==> src/rtl/imem_loader.sv <==
// Byte-stream loader for the instruction memory: packs little-endian bytes into
// 32-bit words, writes them at consecutive word addresses and stalls the CPU until done.
module imem_loader #(
    parameter int ADDR_W = 10,
    parameter int CNT_W  = ADDR_W + 1
) (
    input  logic             clk,
    input  logic             rst_n,
    input  logic             start,
    input  logic [CNT_W-1:0] word_count,
    input  logic [7:0]       in_data,
    input  logic             in_valid,
    output logic             in_ready,
    output logic             mem_we,
    output logic [31:0]      mem_addr,
    output logic [31:0]      mem_wdata,
    output logic             busy,
    output logic             done,
    output logic             cpu_hold
);

    typedef enum logic [1:0] {IDLE, RECV, WRITE, DONE} state_t;

    typedef struct packed {
        logic [31:0] addr;
        logic [31:0] data;
    } wr_t;

    localparam logic [CNT_W-1:0] DEPTH = CNT_W'(2 ** ADDR_W);

    state_t           state, state_nx;
    logic [CNT_W-1:0] target;
    logic [CNT_W-1:0] word_idx;
    logic [CNT_W-1:0] word_nx;
    logic [CNT_W-1:0] clamped;
    logic [1:0]       byte_idx;
    logic [23:0]      wbuf;
    wr_t              wr_q;
    logic             start_ok;
    logic             accept;

    assign start_ok = start && (state == IDLE || state == DONE);
    assign accept   = (state == RECV) && in_valid;
    assign clamped  = (word_count > DEPTH) ? DEPTH : word_count;
    // word_idx is one bit wider than the address so a full-depth load reaches the compare
    assign word_nx  = word_idx + CNT_W'(1);

    always_comb begin
        state_nx = state;
        case (state)
            IDLE, DONE: if (start) state_nx = (clamped == '0) ? DONE : RECV;
            RECV:       if (in_valid && byte_idx == 2'd3) state_nx = WRITE;
            WRITE:      state_nx = (word_nx == target) ? DONE : RECV;
            default:    state_nx = IDLE;
        endcase
    end

    always_ff @(posedge clk) begin
        if (!rst_n) begin
            state    <= IDLE;
            target   <= '0;
            word_idx <= '0;
            byte_idx <= '0;
            wbuf     <= '0;
            wr_q     <= '0;
        end else begin
            state <= state_nx;
            if (start_ok) begin
                target   <= clamped;
                word_idx <= '0;
                byte_idx <= '0;
            end
            if (accept) begin
                byte_idx <= byte_idx + 2'd1;
                // the 4th byte completes the word; latch it with its address for the WRITE cycle
                if (byte_idx == 2'd3) begin
                    wr_q.data <= {in_data, wbuf};
                    wr_q.addr <= {{(30-ADDR_W){1'b0}}, word_idx[ADDR_W-1:0], 2'b00};
                end else begin
                    wbuf[{byte_idx, 3'b000} +: 8] <= in_data;
                end
            end
            if (state == WRITE) word_idx <= word_nx;
        end
    end

    assign in_ready  = (state == RECV);
    assign mem_we    = (state == WRITE);
    assign mem_addr  = wr_q.addr;
    assign mem_wdata = wr_q.data;
    assign busy      = (state == RECV) || (state == WRITE);
    assign done      = (state == DONE);
    assign cpu_hold  = (state != DONE);

endmodule

==> config.mk <==
export PLATFORM = asap7
export DESIGN_NAME = imem_loader
export DESIGN_NICKNAME = d
export VERILOG_FILES = /design/src/rtl/imem_loader.sv
export SDC_FILE = /design/constraint.sdc
export NUM_CORES = 1
export LEC_CHECK = 0
export ABC_AREA = 1
export BUFFER_PORTS_ARGS = -buffer_cell BUFx2_ASAP7_75t_R
export CORE_AREA = 1 1 11.5 11.7
export CORNER = TC
export CTS_CLUSTER_SIZE = 24
export DETAILED_ROUTE_END_ITERATION = 8
export DIE_AREA = 0 0 12.5 12.7
export GPL_TIMING_DRIVEN = 0
export PLACE_DENSITY = 0.85
export SLEW_MARGIN = 20
export SYNTH_ARGS = -nofsm -noshare
export SYNTH_HDL_FRONTEND = slang
export SYNTH_SLANG_ARGS = --single-unit
==> constraint.sdc <==
# times in ps, capacitances in fF
create_clock -name clk -period 700 [get_ports clk]
set_input_delay 140 -clock clk [delete_from_list [all_inputs] [get_ports clk]]
set_output_delay 140 -clock clk [all_outputs]
set_load 0.5 [all_outputs]
==> out/summary.log <==
qor: critical_path.critPathCaptureType primary output
qor: global_route.grt_max_degree 18
qor: cts.ctsResizeCount 0
qor: drt.detail_route.wirelength.m2 397 um
qor: drt.drtPass1Iterations 4
qor: cts.tritoncts.num_buffers 9
qor: drt.drt_wl_total 1140 um
qor: drt.routed-wl-m4 117 um
qor: drt.dr_wl_cell 1.61 um
qor: yosys.synthAdderAreaFrac 0
qor: critical_path.criticalPathCategory reg -> out
qor: critical_path.critical_path.slowest_cell DFFHQNx1_ASAP7_75t_R
qor: timing.report.final.hold_viol_count 0
qor: cts.post-cts-setup-buffer-count 0
qor: floorplanning.num_io_pins 92
qor: power_and_ir_drop.power.density 4080 nW/um2
qor: floorplanning.fp.dieH 12.7 um
qor: cts.htree_levels 3
qor: critical_path.critical_path.max_stage_delay 80 ps
qor: critical_path.worstPathRequired 560 ps
qor: cts.worstSkewPairLatency 71 ps
qor: cts.path_clk_slew 49 ps
qor: critical_path.worst_setup_path_start_kind register
qor: timing.grt_setup_unrepaired no
qor: floorplanning.initial_utilization 0.587
qor: cts.ctsLongestPathBuffers 2
qor: drt.drt_iter0_drc 96
qor: power_and_ir_drop.p_leak 0.0722 uW
qor: timing.fmaxAchievable 2470 MHz
qor: yosys.ys_ff_latch 92
qor: yosys.synthSimpleGateAreaFrac 0.136
qor: placement.globalplace.congestion 0.527
qor: placement.place.detailed.hpwl 929 um
qor: yosys.cell_area_after_synthesis 64.4 um2
qor: cells_and_area.area_delta_synth_final 16.1%
qor: timing.worst-slew-pin-transition 60.4 ps
qor: critical_path.worstPathMaxFanout 6
qor: cts.cts.sinks 92
qor: global_route.grt_pass1_vias 4315
qor: global_route.global_route.usage.m2 0.193
qor: critical_path.critical_path_arrival 264 ps
qor: placement.port-buffer-count 69
qor: cells_and_area.nets 645
qor: yosys.synthDistinctLibCells 28
qor: drt.wl_m3 581 um
qor: timing.slew_headroom 0.811
qor: floorplanning.placementRows 39
qor: timing.finalClockSkew 7.33 ps
qor: critical_path.critPathTopFamily flip-flops
qor: yosys.ys_seq_area_frac 0.416
qor: hold_path.hold_path.class reg -> reg
qor: timing.post-route-period-util 0.578
qor: cells_and_area.final_core_util 0.681
qor: cts.cts_hold_repair.buffers 0
qor: timing.finalWorstPathRequiredPeriod 404 ps
qor: drt.detail_route.drc_violations 0
qor: floorplanning.dieWidth 12.5 um
qor: floorplanning.fp.coreArea 110 um2
qor: yosys.synth.avg_cell_area 0.124 um2
qor: cts.cts_tree done
qor: global_route.grt.m3_usage 0.196
qor: cells_and_area.n_fill_cell 577
qor: drt.vias 4426
qor: global_route.global_route.usage.total 0.0928
qor: yosys.synth_warnings 1
qor: flow_run.maxCapViolCount 0
qor: power_and_ir_drop.irDropWorstVdd 3260 uV
qor: global_route.grt_overflow_total 0
qor: timing.timing.setup.tns 0 ps
qor: cells_and_area.ratio_of_cells_with_drive_above_1_in_the_final_layout 0.389
qor: timing.maxSlewViolCount 0
qor: critical_path.crit_buf_inv 3
qor: timing.final-setup-viol-count 0
qor: status.status finished, final reports clean
qor: global_route.grt_use_m4 0.0318
qor: critical_path.crit_chain INVx1 -> NOR2x1 -> NOR2x1 -> INVx1 -> BUFx2
qor: global_route.global_route_wire_length_before_repair 1920 um
qor: drt.post_drt_via_cell_ratio 6.28
qor: yosys.synth_comb_area_leader compound AO/OA/AOI/OAI gates
qor: cts.cts_root_buf BUFx2_ASAP7_75t_R
qor: global_route.most_used_routing_layer_in_global_routing M3
qor: cells_and_area.antenna_cells_inserted 0
qor: yosys.synth-compound-area-share 0.302
qor: floorplanning.die_area 159 um2
qor: yosys.number_of_standard_cells_after_synthesis 521
qor: yosys.synthXorXnorAreaFrac 0.0124
qor: drt.number_of_antenna_violating_nets_in_the_routed_design 0
==> stage by stage <==
stage,hold slack (ps),std cells,power [uW],worst slack [ps],instance area [um2]
floorplan,50.4,542,211,367,65.3
global placement,51.8,689,219,335,72.7
detailed placement,52.4,689,220,332,72.7
CTS,50.6,705,305,296,74.8
global route,52.8,705,313,281,74.8
finish,50.2,705,305,296,74.8
==> final timing paths <==
check                           startpoint             to  slack [ps]  cells past startpoint
worst max-delay path              state[0]           busy         296                      5
worst min-delay path              wbuf[12]       wbuf[12]          50                      1
worst max register to register    state[0]  mem_wdata[22]         376                      7
worst min register to register    wbuf[12]       wbuf[12]          50                      1
==> power by group <==
group | internal (uW) | switching, uW
registers | 162 | 3.59
clock network | 33.0 | 59.4
logic | 22.0 | 24.6
total | 217 | 87.6
==> synthesized netlist by cell type <==
master	count	share of area
AND2x2_ASAP7_75t_R	13	0.018
AND3x1_ASAP7_75t_R	6	0.0081
AND5x1_ASAP7_75t_R	1	0.0018
AO21x1_ASAP7_75t_R	44	0.060
AO32x1_ASAP7_75t_R	10	0.018
AOI21x1_ASAP7_75t_R	40	0.072
BUFx12f_ASAP7_75t_R	1	0.0041
BUFx2_ASAP7_75t_R	44	0.050
BUFx3_ASAP7_75t_R	3	0.0041
BUFx6f_ASAP7_75t_R	1	0.0023
BUFx8_ASAP7_75t_R	1	0.0027
DFFHQNx1_ASAP7_75t_R	92	0.42
INVx1_ASAP7_75t_R	99	0.067
INVx2_ASAP7_75t_R	3	0.0027
NAND2x1_ASAP7_75t_R	24	0.033
NAND2x2_ASAP7_75t_R	2	0.0045
NAND3x1_ASAP7_75t_R	6	0.015
NAND3x2_ASAP7_75t_R	1	0.0045
NOR2x1_ASAP7_75t_R	25	0.034
NOR2x2_ASAP7_75t_R	4	0.0091
NOR3x1_ASAP7_75t_R	3	0.0075
OA211x2_ASAP7_75t_R	22	0.040
OA21x2_ASAP7_75t_R	59	0.093
OAI21x1_ASAP7_75t_R	10	0.018
OR3x1_ASAP7_75t_R	1	0.0014
TIELOx1_ASAP7_75t_R	1	0.00068
XNOR2x2_ASAP7_75t_R	1	0.0025
XOR2x2_ASAP7_75t_R	4	0.010
==> metal layers <==
metal | part of all wire | vias up
M7 | 0 | -
M6 | 0 | 0
M5 | 0.033 | 0
M4 | 0.10 | 56
M3 | 0.51 | 245
M2 | 0.35 | 2286
M1 | - | 1839
==> sequential cells by signal, indices dropped and copies added (netlist names) <==
signal / count
mem_wdata: 32
target: 11
word_idx: 11
wbuf: 24
state: 2
byte_idx: 2
mem_addr: 10
==> layout by cell type (no fill, tap or decap) <==
cell,n
NAND2x2_ASAP7_75t_R,2
BUFx2_ASAP7_75t_R,122
AO32x1_ASAP7_75t_R,10
OR3x1_ASAP7_75t_R,1
NOR2x1_ASAP7_75t_R,25
BUFx12f_ASAP7_75t_R,1
BUFx6f_ASAP7_75t_R,1
OAI21x1_ASAP7_75t_R,10
NOR2x2_ASAP7_75t_R,4
DFFHQNx1_ASAP7_75t_R,92
AO21x1_ASAP7_75t_R,44
BUFx3_ASAP7_75t_R,3
TIELOx1_ASAP7_75t_R,22
AND5x1_ASAP7_75t_R,1
INVx5_ASAP7_75t_R,2
INVx3_ASAP7_75t_R,1
NAND3x2_ASAP7_75t_R,1
INVx6_ASAP7_75t_R,1
INVx1_ASAP7_75t_R,99
AND3x1_ASAP7_75t_R,6
OA21x2_ASAP7_75t_R,59
INVx2_ASAP7_75t_R,3
BUFx8_ASAP7_75t_R,1
AND2x2_ASAP7_75t_R,13
AOI21x1_ASAP7_75t_R,40
NOR3x1_ASAP7_75t_R,3
XNOR2x2_ASAP7_75t_R,1
CKINVDCx5p33_ASAP7_75t_R,2
NAND3x1_ASAP7_75t_R,6
BUFx24_ASAP7_75t_R,1
XOR2x2_ASAP7_75t_R,4
OA211x2_ASAP7_75t_R,22
NAND2x1_ASAP7_75t_R,24
==> final cells by class <==
class | instances | area (um2) | area share
Timing Repair Buffer | 69 | 5.03 | 0.0673
Clock buffer | 10 | 1.09 | 0.0146
Tap cell | 78 | 2.27 | 0.0304
Clock inverter | 6 | 1.04 | 0.0138
Buffer | 50 | 4.05 | 0.0542
Sequential cell | 92 | 26.8 | 0.359
Multi-Input combinational cell | 276 | 29.0 | 0.388
Tie cell | 22 | 0.962 | 0.0129
Inverter | 102 | 4.51 | 0.0602
==> cells by family (layout without fill, tap and decap cells) <==
kind of cell | count (synthesis) | in the layout
buffers and inverters | 152 | 237
DFF | 92 | 92
other | 1 | 22
and+or+nand+nor | 86 | 86
AOI/OAI and AO/OA | 185 | 185
xor gates and xnor gates | 5 | 5
(Power assumes the default switching activity.)
